$ cat src/rtl/npc_lsu_pkg.sv
// Shared definitions for the load/store unit: access size codes, FSM states
// and byte-strobe generation.
package npc_lsu_pkg;

  localparam logic [1:0] SZ_B = 2'd0;
  localparam logic [1:0] SZ_H = 2'd1;
  localparam logic [1:0] SZ_W = 2'd2;
  localparam logic [1:0] SZ_D = 2'd3;

  typedef enum logic [1:0] {
    IDLE,
    BUS_REQ,
    BUS_WAIT,
    RESP
  } state_e;

  // Byte strobe for an access of (1 << size) bytes starting at byte lane off.
  function automatic logic [7:0] gen_strb(input logic [1:0] size, input logic [2:0] off);
    logic [15:0] w_mask;
    w_mask = ((16'd1 << (4'd1 << size)) - 16'd1) << off;
    return w_mask[7:0];
  endfunction

endpackage

$ cat src/rtl/npc_lsu_extract.sv
// Load data lane select: shifts the addressed bytes down to bit 0 and zero- or
// sign-extends them to the full bus width.
module npc_lsu_extract import npc_lsu_pkg::*; #(
  parameter int DATA_W = 32,
  parameter int OFF_W  = $clog2(DATA_W / 8)
) (
  input  logic [DATA_W-1:0] i_data,
  input  logic [OFF_W-1:0]  i_off,
  input  logic [1:0]        i_size,
  input  logic              i_unsigned,
  output logic [DATA_W-1:0] o_data
);

  logic [DATA_W-1:0] w_shift;
  logic              w_msb;
  logic              w_fill;
  int                w_nbits;

  always_comb begin
    w_shift = i_data >> {i_off, 3'b000};
    unique case (i_size)
      SZ_B:    w_msb = w_shift[7];
      SZ_H:    w_msb = w_shift[15];
      SZ_W:    w_msb = w_shift[31];
      default: w_msb = w_shift[DATA_W-1];
    endcase
    w_nbits = 8 << i_size;
    if (w_nbits > DATA_W) w_nbits = DATA_W;
    w_fill = w_msb & ~i_unsigned;
    o_data = '0;
    for (int i = 0; i < DATA_W; i++) begin
      o_data[i] = (i < w_nbits) ? w_shift[i] : w_fill;
    end
  end

endmodule

$ cat src/rtl/npc_lsu.sv
// Single-outstanding load/store unit bridging the core request port to a
// NB-aligned memory bus. Optional macro NPC_LSU_MISALIGN_TRAP_EN faults
// misaligned accesses instead of aligning them down.
module npc_lsu import npc_lsu_pkg::*; #(
  parameter int ADDR_W = 32,
  parameter int DATA_W = 32
) (
  input  logic                clk,
  input  logic                reset,
  input  logic                i_req_valid,
  output logic                o_req_ready,
  input  logic                i_req_we,
  input  logic [1:0]          i_req_size,
  input  logic                i_req_unsigned,
  input  logic [ADDR_W-1:0]   i_req_addr,
  input  logic [DATA_W-1:0]   i_req_wdata,
  output logic                o_resp_valid,
  input  logic                i_resp_ready,
  output logic [DATA_W-1:0]   o_resp_rdata,
  output logic                o_resp_err,
  output logic                o_mem_req_valid,
  input  logic                i_mem_req_ready,
  output logic                o_mem_req_we,
  output logic [ADDR_W-1:0]   o_mem_req_addr,
  output logic [DATA_W-1:0]   o_mem_req_wdata,
  output logic [DATA_W/8-1:0] o_mem_req_wstrb,
  input  logic                i_mem_resp_valid,
  input  logic [DATA_W-1:0]   i_mem_resp_rdata,
  input  logic                i_mem_resp_err
);

  localparam int NB    = DATA_W / 8;
  localparam int OFF_W = $clog2(NB);

  state_e            r_state;
  logic              r_req_ready;
  logic              r_we;
  logic [1:0]        r_size;
  logic              r_unsigned;
  logic [OFF_W-1:0]  r_off;
  logic              r_mem_req_valid;
  logic              r_mem_req_we;
  logic [ADDR_W-1:0] r_mem_req_addr;
  logic [DATA_W-1:0] r_mem_req_wdata;
  logic [NB-1:0]     r_mem_req_wstrb;
  logic              r_resp_valid;
  logic [DATA_W-1:0] r_resp_rdata;
  logic              r_resp_err;

  logic [OFF_W-1:0]  w_off;
  logic [OFF_W-1:0]  w_off_use;
  logic [3:0]        w_lowmask;
  logic              w_illegal;
  logic              w_skip;
  logic [NB-1:0]     w_wstrb;
  logic [DATA_W-1:0] w_wdata;
  logic [ADDR_W-1:0] w_addr_al;
  logic [DATA_W-1:0] w_ext;

  assign w_off     = i_req_addr[OFF_W-1:0];
  assign w_lowmask = (4'd1 << i_req_size) - 4'd1;
  assign w_illegal = (DATA_W == 32) && (i_req_size == SZ_D);

`ifdef NPC_LSU_MISALIGN_TRAP_EN
  assign w_off_use = w_off;
  assign w_skip    = w_illegal | (|(w_off & w_lowmask[OFF_W-1:0]));
`else
  assign w_off_use = w_off & ~w_lowmask[OFF_W-1:0];
  assign w_skip    = w_illegal;
`endif

  assign w_wstrb   = NB'(gen_strb(i_req_size, 3'(w_off_use)));
  assign w_wdata   = i_req_wdata << {w_off_use, 3'b000};
  assign w_addr_al = {i_req_addr[ADDR_W-1:OFF_W], {OFF_W{1'b0}}};

  npc_lsu_extract #(
    .DATA_W (DATA_W),
    .OFF_W  (OFF_W)
  ) u_extract (
    .i_data     (i_mem_resp_rdata),
    .i_off      (r_off),
    .i_size     (r_size),
    .i_unsigned (r_unsigned),
    .o_data     (w_ext)
  );

  always_ff @(posedge clk) begin
    if (reset) begin
      r_state         <= IDLE;
      r_req_ready     <= 1'b1;
      r_we            <= 1'b0;
      r_size          <= SZ_B;
      r_unsigned      <= 1'b0;
      r_off           <= '0;
      r_mem_req_valid <= 1'b0;
      r_mem_req_we    <= 1'b0;
      r_mem_req_addr  <= '0;
      r_mem_req_wdata <= '0;
      r_mem_req_wstrb <= '0;
      r_resp_valid    <= 1'b0;
      r_resp_rdata    <= '0;
      r_resp_err      <= 1'b0;
    end else begin
      unique case (r_state)
        IDLE: begin
          if (i_req_valid) begin
            r_req_ready <= 1'b0;
            r_we        <= i_req_we;
            r_size      <= i_req_size;
            r_unsigned  <= i_req_unsigned;
            r_off       <= w_off_use;
            if (w_skip) begin
              // Faulting access never reaches the bus.
              r_state      <= RESP;
              r_resp_valid <= 1'b1;
              r_resp_err   <= 1'b1;
              r_resp_rdata <= '0;
            end else begin
              r_state         <= BUS_REQ;
              r_mem_req_valid <= 1'b1;
              r_mem_req_we    <= i_req_we;
              r_mem_req_addr  <= w_addr_al;
              r_mem_req_wdata <= i_req_we ? w_wdata : '0;
              r_mem_req_wstrb <= i_req_we ? w_wstrb : '0;
            end
          end
        end
        BUS_REQ: begin
          if (i_mem_req_ready) begin
            r_state         <= BUS_WAIT;
            r_mem_req_valid <= 1'b0;
            r_mem_req_we    <= 1'b0;
            r_mem_req_addr  <= '0;
            r_mem_req_wdata <= '0;
            r_mem_req_wstrb <= '0;
          end
        end
        BUS_WAIT: begin
          if (i_mem_resp_valid) begin
            r_state      <= RESP;
            r_resp_valid <= 1'b1;
            r_resp_err   <= i_mem_resp_err;
            r_resp_rdata <= (i_mem_resp_err || r_we) ? '0 : w_ext;
          end
        end
        RESP: begin
          if (i_resp_ready) begin
            r_state      <= IDLE;
            r_req_ready  <= 1'b1;
            r_resp_valid <= 1'b0;
            r_resp_rdata <= '0;
            r_resp_err   <= 1'b0;
          end
        end
        default: r_state <= IDLE;
      endcase
    end
  end

  assign o_req_ready     = r_req_ready;
  assign o_mem_req_valid = r_mem_req_valid;
  assign o_mem_req_we    = r_mem_req_we;
  assign o_mem_req_addr  = r_mem_req_addr;
  assign o_mem_req_wdata = r_mem_req_wdata;
  assign o_mem_req_wstrb = r_mem_req_wstrb;
  assign o_resp_valid    = r_resp_valid;
  assign o_resp_rdata    = r_resp_rdata;
  assign o_resp_err      = r_resp_err;

endmodule

$ cat config.mk
export PLATFORM = asap7
export DESIGN_NAME = npc_lsu
export DESIGN_NICKNAME = d
export VERILOG_FILES = /design/src/rtl/npc_lsu_pkg.sv /design/src/rtl/npc_lsu_extract.sv /design/src/rtl/npc_lsu.sv
export SDC_FILE = /design/constraint.sdc
export NUM_CORES = 1
export LEC_CHECK = 0
export ABC_CLOCK_PERIOD_IN_PS = 280
export BUFFER_PORTS_ARGS = -buffer_cell BUFx2_ASAP7_75t_R
export CAP_MARGIN = 0
export CORE_MARGIN = 0.75
export CORE_UTILIZATION = 50
export CORNER = TC
export CTS_CLUSTER_DIAMETER = 30
export DETAILED_ROUTE_END_ITERATION = 7
export MAX_ROUTING_LAYER = M5
export PLACE_DENSITY = 0.78
export SLEW_MARGIN = 30
export SYNTH_ARGS = -nofsm -noshare
export SYNTH_HDL_FRONTEND = slang
export SYNTH_SLANG_ARGS = --single-unit
$ cat constraint.sdc
# times in ps, capacitances in fF
create_clock -name clk -period 280 [get_ports clk]
set_input_delay 42 -clock clk [delete_from_list [all_inputs] [get_ports clk]]
set_output_delay 42 -clock clk [all_outputs]
set_load 3 [all_outputs]
==> flow_metrics.env, run 1 <==
export IMPL_leakagePower_nw=106.4
export IMPL_path_max_fanout=16
export IMPL_final_common_cell="BUFx2"
export IMPL_synth_distinct_cells=29
export IMPL_finClkSkew_ps=5.343
export IMPL_syn_inst=767
export IMPL_rsz0062_at_grt="no"
export IMPL_ys_flop_type="DFFHQNx1"
export IMPL_via_per_inst=7.140
export IMPL_num_vias=7561
export IMPL_syn_avg_cell_area_um2=0.1160
export IMPL_first_global_vias=6824
export IMPL_peakVddDrop_uv=4768
export IMPL_final_core_util_pct=61.43
export IMPL_area_delta_synth_final_pct=21.33
export IMPL_overflow=0
export IMPL_reg2regPathDepth=5
export IMPL_status="completed"
export IMPL_fillerInstances=997
export IMPL_drive_gt1_share_pct=49.64
export IMPL_htreeDepth=3
export IMPL_finalHoldWorstSlack_ps=7.331
export IMPL_slew_headroom_pct=73.98
export IMPL_final_area_um2=108.0
export IMPL_clockRootBuffer="BUFx4"
export IMPL_routed_wl_mm=2.104
export IMPL_max_freq_mhz=3675
export IMPL_cp_arrival_ps=336
export IMPL_track_usage_pct=14.72
export IMPL_ys_ff_latch=111
export IMPL_hp_class="input port to flip-flop"
export IMPL_clk_pin_slew_worst_paths_ps=31
export IMPL_min_period_over_period_pct=97.19
export IMPL_firstDrtPassIters=4
export IMPL_tightest_slew_ps=83.25
export IMPL_core_area_um2=175.7
export IMPL_critPathKind="flip-flop to flip-flop"
export IMPL_numClockSinks=111
export IMPL_regToRegSetupSlack_ps=8
export IMPL_yosysWarningCount=1
export IMPL_final_cell_mix="213 x BUFx2, 130 x INVx1, 111 x DFFHQNx1"
export IMPL_cts_tree="done"
export IMPL_die_width_um=14.84
export IMPL_rows=49
export IMPL_finalHoldViolCount=0
export IMPL_syn_cell_area_um2=88.98
export IMPL_dieHeight_um=14.84
export IMPL_ys_seq_area_share_pct=36.38
export IMPL_end_kind="flip-flop"
export IMPL_gp_congestion=0.6227
export IMPL_drt_iter0_drc=303
export IMPL_clkLatencyLatePin_ps=67
export IMPL_cp_endpoint="o_resp_rdata[20]$_SDFFE_PP0P_"
export IMPL_cts_made_buffers=9
export IMPL_post_cts_setup_buffers=0
export IMPL_r2r_end="o_resp_rdata[20]$_SDFFE_PP0P_"
export IMPL_fin_tns_setup_ps=0
export IMPL_worstReg2RegStart="r_off[1]$_SDFFE_PP0P_"
export IMPL_cp_data_required_time_ps=344
export IMPL_diodes=0
export IMPL_grt_pass1_wl_mm=3.296
export IMPL_ant_nets=0
export IMPL_drcViolationCount=0
export IMPL_synth_area_leaders="DFFHQNx1 36%, AND2x2 9.6%, AO21x1 7.0%"
export IMPL_synth_top_cell_area_share_pct=36.38
export IMPL_nNetsFinal=1063
export IMPL_io_buffers=209
export IMPL_clockBufferDepth=2
export IMPL_final_setup_viol_count=0
export IMPL_die_area_um2=220.2
export IMPL_min_period_ps=272.1
export IMPL_worstSetupStartpointType="flip-flop"
export IMPL_cp_startpoint="r_off[1]$_SDFFE_PP0P_"
export IMPL_wire_per_inst_um=1.987
export IMPL_grt_max_degree=68
export IMPL_yosysTopAreaCell="DFFHQNx1"
export IMPL_placed_area_um2=105.7
export IMPL_cap_violations=0
export IMPL_io_pins=212
export IMPL_slew_violations=0
export IMPL_async_flop_share_pct=0
export IMPL_initial_core_util_pct=50.63
export IMPL_p_per_area_mw_per_mm2=10990
export IMPL_dp_hpwl_mm=1.580
[synth_stat cells (4+ instances only)]
master and n:
INVx1 131, AND2x2 98, AO221x1 9, OA211x2 50, OA21x2 59, AND3x1 61
AO21x1 71, NAND2x1 19, AO32x1 32, AO22x1 18, DFFHQNx1 111, OAI21x1 9
BUFx2 59, OR4x1 10, AND4x1 4
[cell type report]
class | count | area (um^2) | share of cell area [%]
clock inverter | 1 | 0.07290 | 0.06752
tap | 98 | 2.858 | 2.647
clock buffer | 15 | 1.852 | 1.715
sequential | 111 | 32.37 | 29.98
tie | 2 | 0.08748 | 0.08103
multi-input combinational | 457 | 45.84 | 42.46
timing repair buffer | 241 | 18.97 | 17.57
inverter | 134 | 5.919 | 5.483
[repair_timing]
action,in CTS,in global routing
endpoints found under the hold margin,4,1
setup endpoints to repair,1,44
gates resized for setup,1,6
hold buffers,1,1
[state kept, by name, indices dropped and copies added, names as in the netlist, 2 cells and up]
signal           count
r_off                2
r_size               2
o_resp_rdata        32
o_mem_req_addr      30
r_state              2
o_mem_req_wstrb      4
o_mem_req_wdata     32
[power by group]
group,internal (mW),switching [mW]
sequential,0.512,0.0132
combinational,0.184,0.202
clock,0.122,0.153
total,0.818,0.368
[critical path: stages (launching register included)]
cell      delay (ps)
DFFHQNx1          76
AND2x2            33
AO21x2            30
OA211x2           32
OA211x2           53
OA211x2           41
[through the flow]
step / setup WS, ps / power [mW] / cells
after floorplan: 20.79 / 0.8399 / 768
after global placement: 9.240 / 0.9250 / 1041
after detailed placement: 1.417 / 0.9265 / 1041
after CTS: 2.480 / 1.184 / 1058
after global routing: 2.168 / 1.219 / 1059
final: 7.862 / 1.186 / 1059
[worst min path at each step]
| stage | startpoint | to | slack, ps | cells after the start |
|---|---|---|---|---|
| 6_report | i_req_addr[26] | o_mem_req_addr[26]$_SDFFE_PP0P_ | 7 | 3 |
| 5_1_grt | i_req_addr[4] | o_mem_req_addr[4]$_SDFFE_PP0P_ | 2 | 3 |
| 4_1_cts | i_req_unsigned | r_unsigned$_SDFFE_PP0P_ | 1 | 2 |
| 3_5_place_dp | o_resp_err$_SDFFE_PP0P_ | o_resp_err$_SDFFE_PP0P_ | 59 | 1 |
| 3_3_place_gp | o_resp_err$_SDFFE_PP0P_ | o_resp_err$_SDFFE_PP0P_ | 59 | 1 |
| 2_1_floorplan | o_resp_err$_SDFFE_PP0P_ | o_resp_err$_SDFFE_PP0P_ | 57 | 1 |
[metal layers]
metal / GRT usage, % / vias up / wire (um)
M1: - / 2985 / -
M2: 27.68 / 3908 / 858
M3: 20.39 / 535 / 925
M4: 2.973 / 133 / 209
M5: 4.561 / 0 / 110
M6: - / 0 / 0
M7: - / - / 0
[kinds of logic after synthesis]
group	share of synthesized area, %
buffers and inverters	12.09
AND/OR/NAND/NOR	20.45
flip-flops	36.38
AO/OA/AOI/OAI	31.03
other	0.04916
Note: power is estimated with default switching activity, not from simulation.
==> run 2: changes to the inputs <==
--- a/config.mk
+++ b/config.mk
@@ -5,16 +5,16 @@
 export SDC_FILE = /design/constraint.sdc
 export NUM_CORES = 1
 export LEC_CHECK = 0
-export ABC_CLOCK_PERIOD_IN_PS = 280
+export ABC_CLOCK_PERIOD_IN_PS = 230
 export BUFFER_PORTS_ARGS = -buffer_cell BUFx2_ASAP7_75t_R
 export CAP_MARGIN = 0
 export CORE_MARGIN = 0.75
-export CORE_UTILIZATION = 50
+export CORE_UTILIZATION = 48
 export CORNER = TC
 export CTS_CLUSTER_DIAMETER = 30
 export DETAILED_ROUTE_END_ITERATION = 7
 export MAX_ROUTING_LAYER = M5
-export PLACE_DENSITY = 0.78
+export PLACE_DENSITY = 0.79
 export SLEW_MARGIN = 30
 export SYNTH_ARGS = -nofsm -noshare
 export SYNTH_HDL_FRONTEND = slang
==> constraint.sdc (replaced) <==
# times in ps, capacitances in fF
create_clock -name clk -period 230 [get_ports clk]
set_input_delay 34.5 -clock clk [delete_from_list [all_inputs] [get_ports clk]]
set_output_delay 34.5 -clock clk [all_outputs]
set_load 3 [all_outputs]
==> run 2 against run 1 <==
The run now ends with setup timing unresolved. First-iteration DRC count decreased by 1.3%. Flip-flop and latch count did not move. Clock-buffer cell count shrank 1. Global-route usage is 0.90 points higher. Clock power rose by 12%. Critical endpoint is now o_mem_req_addr[15]$_SDFFE_PP0P_.
==> flow_metrics.env, run 2 (synthesis gave the netlist of run 1 again) <==
export IMPL_htreeDepth=3
export IMPL_routed_wl_mm=2.324
export IMPL_num_vias=8092
export IMPL_cp_arrival_ps=315
export IMPL_cp_num_buf_inv=2
export IMPL_wire_per_inst_um=2.039
export IMPL_hp_class="input port to flip-flop"
export IMPL_clockRootBuffer="BUFx4"
export IMPL_slowest_delay_ps=69
export IMPL_slew_headroom_pct=54.65
export IMPL_leakagePower_nw=121.9
export IMPL_final_common_cell="BUFx2"
export IMPL_track_usage_pct=15.62
export IMPL_fin_cells=1140
export IMPL_peakVddDrop_uv=4133
export IMPL_finalHoldViolCount=0
export IMPL_clockBufferDepth=2
export IMPL_min_period_over_period_pct=113.4
export IMPL_cts_tree="done"
export IMPL_place_ws_ps=-26.55
export IMPL_initial_core_util_pct=48.44
export IMPL_drt_iter0_drc=299
export IMPL_min_period_ps=260.7
export IMPL_cpLargestDelayFamily="simple AND/OR/NAND/NOR gates"
export IMPL_ant_nets=0
export IMPL_rows=50
export IMPL_gp_congestion=0.6238
export IMPL_dp_cells=1071
export IMPL_m4_length_um=233
export IMPL_grt_pass1_wl_mm=3.523
export IMPL_io_pins=212
export IMPL_slew_violations=0
export IMPL_m3WireLength_mm=1.056
export IMPL_path_max_fanout=7
export IMPL_io_buffers=209
export IMPL_tightest_slew_ps=145.1
export IMPL_die_width_um=15.12
export IMPL_cp_cell_sequence="AND2x2, AO22x2, NAND2x2, BUFx6f, BUFx6f, AND2x4, OA21x2"
export IMPL_cts_made_buffers=9
export IMPL_fin_tns_setup_ps=-2219
export IMPL_die_area_um2=228.5
export IMPL_worstSetupStartpointType="flip-flop"
export IMPL_slowest_stage="DFFHQNx2"
export IMPL_firstDrtPassIters=4
export IMPL_fin_ws_ps=-30.73
export IMPL_diodes=0
export IMPL_drcViolationCount=0
export IMPL_nNetsFinal=1142
export IMPL_p_per_area_mw_per_mm2=12950
export IMPL_max_freq_mhz=3835
export IMPL_crit_top_cell="BUFx6f"
export IMPL_first_global_vias=7330
export IMPL_area_delta_synth_final_pct=32.75
export IMPL_violations="setup timing"
export IMPL_clk_pin_slew_worst_paths_ps=30
export IMPL_finClkSkew_ps=4.551
export IMPL_status="finished, violations left"
export IMPL_numClockSinks=111
export IMPL_core_area_um2=183.7
export IMPL_grt_max_degree=63
export IMPL_drive_gt1_share_pct=53.85
export IMPL_dieHeight_um=15.12
export IMPL_end_kind="flip-flop"
export IMPL_wl_m2_um=918
export IMPL_rsz0062_at_grt="yes"
export IMPL_clkLatencyLatePin_ps=67
export IMPL_dp_hpwl_mm=1.646
export IMPL_overflow=0
export IMPL_critPathKind="flip-flop to flip-flop"
export IMPL_cap_violations=0
export IMPL_final_setup_viol_count=102
export IMPL_cp_data_required_time_ps=284
export IMPL_top_layer="M5"
export IMPL_via_per_inst=7.098
export IMPL_final_cell_mix="247 x BUFx2, 129 x INVx1, 110 x DFFHQNx1"
## run 2: changes by cell type in the layout (fill, tap and decap cells not counted), sizes merged
cell	before	now
AND2	99	102
BUF	256	330
INV	135	136
OA211	50	51
## run 2: metrics by stage
stage / cell area [um^2] / utilization, % / hold slack, ps / power, mW
global route: 118.1 / 64.30 / 0.3408 / 1.572
detailed placement: 109.1 / 59.39 / 60.01 / 1.164
CTS: 115.3 / 62.78 / 0.1699 / 1.495
floorplan: 90.66 / - / 53.90 / 1.050
finish: 118.1 / 64.30 / 4.007 / 1.530
global placement: 109.1 / 59.39 / 59.07 / 1.162
## run 2: worst register-to-register path: stages (launching register included)
cell and delay, ps:
DFFHQNx2 69, AND2x2 27, AO22x2 39, NAND2x2 31
BUFx6f 26, BUFx6f 19, AND2x4 18, OA21x2 20
## run 2: path summary, 6_finish.rpt
path / depth (start not counted) / slack, ps / startpoint / to
min reg2reg: 1 / 60 / o_resp_err$_SDFFE_PP0P_ / o_resp_err$_SDFFE_PP0P_
max reg2reg: 7 / -31 / r_state[0]$_SDFFE_PP0P_ / o_mem_req_addr[15]$_SDFFE_PP0P_
min: 3 / 4 / i_req_addr[22] / o_mem_req_addr[22]$_SDFFE_PP0P_
max: 7 / -31 / r_state[0]$_SDFFE_PP0P_ / o_mem_req_addr[15]$_SDFFE_PP0P_
## run 2: power by group
part / total [mW] / switching (mW) / internal, mW / leakage [nW]
Combinational: 0.583 / 0.283 / 0.300 / 95.2
Sequential: 0.639 / 0.0148 / 0.624 / 24.6
Clock: 0.308 / 0.184 / 0.124 / 2.05
Total: 1.53 / 0.482 / 1.05 / 122
## run 2: layout make-up
| cell class | count | area (um^2) |
|---|---|---|
| Clock buffer | 14 | 1.545 |
| Clock inverter | 2 | 0.1458 |
| Fill cell | 965 | 65.58 |
| Inverter | 134 | 5.949 |
| Multi-Input combinational cell | 461 | 48.27 |
| Sequential cell | 111 | 32.38 |
| Tap cell | 100 | 2.916 |
| Tie cell | 2 | 0.08748 |
| Timing Repair Buffer | 316 | 26.83 |
## run 2: metal layers
layer	up-vias	track usage, %
M4	140	2.662
M2	4199	29.49
M7	-	-
M3	604	22.33
M5	0	4.388
M6	0	-
M1	3149	-
## run 2: what timing repair did
action,in CTS,in global routing
endpoints found under the setup margin,101,104
hold endpoints to repair,32,7
gates resized for setup,20,31
pin swaps,22,22
setup buffers,6,5
hold buffers,27,6
cloned,7,2
==> run 3: changes to the inputs <==
--- a/config.mk
+++ b/config.mk
@@ -5,14 +5,17 @@
 export SDC_FILE = /design/constraint.sdc
 export NUM_CORES = 1
 export LEC_CHECK = 0
+export ABC_AREA = 1
 export ABC_CLOCK_PERIOD_IN_PS = 230
 export BUFFER_PORTS_ARGS = -buffer_cell BUFx2_ASAP7_75t_R
 export CAP_MARGIN = 0
+export CORE_ASPECT_RATIO = 1.4
 export CORE_MARGIN = 0.75
-export CORE_UTILIZATION = 48
+export CORE_UTILIZATION = 49
 export CORNER = TC
 export CTS_CLUSTER_DIAMETER = 30
 export DETAILED_ROUTE_END_ITERATION = 7
+export GPL_TIMING_DRIVEN = 0
 export MAX_ROUTING_LAYER = M5
 export PLACE_DENSITY = 0.79
 export SLEW_MARGIN = 30
==> run 3 against run 2 <==
The run still ends with setup timing unresolved. First-iteration DRC count down 39%. Global-route usage down 0.21 points. Worst setup slack worse by 25 ps. Power up 27%. Critical path depth up 2. Critical path type unchanged. Flip-flop and latch count unchanged. Largest power group is now combinational logic. Synthesized cell count up 6.1%. Non-clock buffer count up 13. Combinational power up 58%. Clock skew up 1.5 ps. Sequential power up 8.0%.
==> flow_metrics.env, run 3 <==
export IMPL_via_per_inst=6.273
export IMPL_finClkSkew_ps=6.091
export IMPL_regToRegSetupSlack_ps=-56
export IMPL_async_flop_share_pct=0
export IMPL_p_sw_uw=749.7
export IMPL_max_freq_mhz=3496
export IMPL_initial_core_util_pct=49.77
export IMPL_hp_start="i_req_size[0]"
export IMPL_area_delta_synth_final_pct=31.07
export IMPL_syn_cell_area_um2=94.48
export IMPL_wl_m2_um=777
export IMPL_slew_headroom_pct=71.86
export IMPL_fin_ws_ps=-56.08
export IMPL_r2r_end="o_resp_rdata[23]$_SDFFE_PP0P_"
export IMPL_holdPathStages=3
export IMPL_ys_flop_type="DFFHQNx1"
export IMPL_p_per_area_mw_per_mm2=15720
export IMPL_finalHoldWorstSlack_ps=3.161
export IMPL_numClockSinks=111
export IMPL_htreeDepth=3
export IMPL_io_buffers=208
export IMPL_switching_share_pct=38.52
export IMPL_final_setup_viol_count=102
export IMPL_final_area_um2=123.8
export IMPL_m3WireLength_mm=1.231
export IMPL_ys_ff_latch=111
export IMPL_power_frac_seq_pct=35.5
export IMPL_nNetsFinal=1209
export IMPL_yosysWarningCount=1
export IMPL_path_max_fanout=10
export IMPL_violations="setup timing"
export IMPL_placed_area_um2=114.2
export IMPL_track_usage_pct=15.42
export IMPL_drcViolationCount=0
export IMPL_clockBufferDepth=2
export IMPL_die_width_um=13.24
export IMPL_final_common_cell="BUFx2"
export IMPL_end_kind="flip-flop"
export IMPL_wire_per_inst_um=1.859
export IMPL_tightest_slew_ps=90.04
export IMPL_clkLatencyLatePin_ps=71
export IMPL_clockRootBuffer="BUFx4"
export IMPL_gp_congestion=0.5988
export IMPL_pwr_share_comb_pct=47.3
export IMPL_overflow=0
export IMPL_ant_nets=0
export IMPL_finalHoldViolCount=0
export IMPL_status="finished, violations left"
export IMPL_core_area_um2=189.8
export IMPL_peakVddDrop_uv=6073
export IMPL_p_clk_share_pct=17.2
export IMPL_rows=60
export IMPL_place_ws_ps=-60.07
export IMPL_ys_seq_area_share_pct=34.26
export IMPL_cts_made_buffers=9
export IMPL_syn_inst=814
export IMPL_leakagePower_nw=117.0
export IMPL_synth_most_common_cell="INVx1"
export IMPL_min_period_over_period_pct=124.4
export IMPL_clk_pin_slew_worst_paths_ps=39
export IMPL_final_cell_mix="275 x BUFx2, 133 x INVx1, 110 x DFFHQNx1"
export IMPL_yosysTopAreaCell="DFFHQNx1"
export IMPL_grt_max_degree=23
export IMPL_drt_iter0_drc=183
export IMPL_p_int_mw=1.197
export IMPL_diodes=0
export IMPL_num_vias=7697
export IMPL_worstReg2RegStart="r_state[1]$_SDFFE_PP0P_"
export IMPL_synth_common_cells="137 x INVx1, 111 x DFFHQNx1, 94 x NAND2x1"
export IMPL_m4_length_um=168
export IMPL_final_core_util_pct=65.23
export IMPL_cp_data_required_time_ps=287
export IMPL_grt_pass1_wl_mm=3.599
export IMPL_io_pins=212
export IMPL_dp_hpwl_mm=1.804
export IMPL_critPathKind="flip-flop to flip-flop"
export IMPL_synth_distinct_cells=27
export IMPL_worstSetupStartpointType="flip-flop"
export IMPL_hp_class="input port to flip-flop"
export IMPL_firstDrtPassIters=3
export IMPL_reg2regPathDepth=9
export IMPL_dieHeight_um=17.93
export IMPL_cap_violations=0
export IMPL_routed_wl_mm=2.281
export IMPL_min_period_ps=286.1
export IMPL_slew_violations=0
export IMPL_cp_arrival_ps=343
export IMPL_cts_tree="done"
export IMPL_synth_top_cell_area_share_pct=34.26
export IMPL_drive_gt1_share_pct=45.53
export IMPL_holdPathEnd="r_size[0]$_SDFFE_PP0P_"
export IMPL_syn_avg_cell_area_um2=0.1161
export IMPL_rsz0062_at_grt="yes"
export IMPL_first_global_vias=7585
export IMPL_die_area_um2=237.3
export IMPL_synth_area_leaders="DFFHQNx1 34%, NAND2x1 8.7%, AND2x2 7.0%"
[run 3: changes by cell type in the layout (fill, tap and decap cells not counted), moves of 32 or more]
cell | before | now
OAI21x1 | 9 | 47
OA211x2 | 51 | 15
AND3x1 | 61 | 11
AO32x1 | 32 | 0
NAND2x1 | 18 | 92
AOI21x1 | 3 | 46
NOR2x1 | 3 | 42
[run 3: cell families (layout without fill, tap and decap cells)]
family	count (synthesis)	count (layout)	synth area share (%)
simple gates	268	268	25.31
other cells	1	2	0.04630
buf+inv	196	488	12.16
flops	111	111	34.26
compound gates	238	238	28.23
[run 3: metrics by stage]
stage,setup TNS (ps),std cells,total power [mW]
finish,-4508,1227,1.946
detailed placement,-4804,1143,1.537
global route,-5356,1227,2.007
CTS,-4427,1217,1.919
floorplan,-2850,815,1.374
global placement,-4736,1143,1.532
[run 3: repair_timing]
action | CTS | global route
cloned | 3 | 1
gates resized for setup | 28 | 16
pin swaps | 12 | 7
setup endpoints to repair | 102 | 104
setup buffers | 14 | 6
hold buffers | 41 | 3
hold endpoints to repair | 40 | 3
[run 3: final cells by class]
cell class	instances	area (um^2)
Fill cell	1058	66.00
Multi-Input combinational cell	506	51.18
Sequential cell	111	32.38
Timing Repair Buffer	276	21.26
Inverter	143	6.561
Buffer	53	6.109
Tap cell	120	3.499
Clock inverter	7	1.837
Clock buffer	9	0.9185
Tie cell	2	0.08748
[run 3: per-layer routing]
layer,GRT usage (%),vias to the layer above,part of all wire (%)
M3,27.36,428,54
M1,-,3164,-
M4,2.656,119,7.4
M2,23.20,3986,34
M7,-,-,0
M5,3.708,0,4.6
M6,-,0,0
[run 3: worst max path at each step]
stage                       startpoint                             to  slack (ps)  cells after the start
2_1_floorplan  r_state[1]$_SDFFE_PP0P_  o_resp_rdata[13]$_SDFFE_PP0P_         -38                      9
3_3_place_gp   r_state[1]$_SDFFE_PP0P_        o_resp_err$_SDFFE_PP0P_         -59                      8
3_5_place_dp   r_state[1]$_SDFFE_PP0P_        o_resp_err$_SDFFE_PP0P_         -60                      8
4_1_cts        r_state[1]$_SDFFE_PP0P_   o_resp_rdata[2]$_SDFFE_PP0P_         -51                      8
5_1_grt        r_state[1]$_SDFFE_PP0P_  o_resp_rdata[25]$_SDFFE_PP0P_         -66                      9
6_report       r_state[1]$_SDFFE_PP0P_  o_resp_rdata[23]$_SDFFE_PP0P_         -56                      9
[run 3: critical path, cell delays in order (launching register included)]
cell and delay (ps):
DFFHQNx2 83, INVx3 21, AND3x1 31, OR3x1 23, NOR2x1 19, BUFx6f 28
INVx8 13, BUFx12f 22, NAND2x1 11, AOI21x1 11
[run 3: power groups by stage]
stage	Sequential, mW	Clock [mW]	Combinational [mW]
floorplan	0.716	0	0.658
global placement	0.718	0	0.815
detailed placement	0.718	0	0.819
CTS	0.690	0.341	0.888
global route	0.693	0.356	0.959
finish	0.690	0.335	0.921
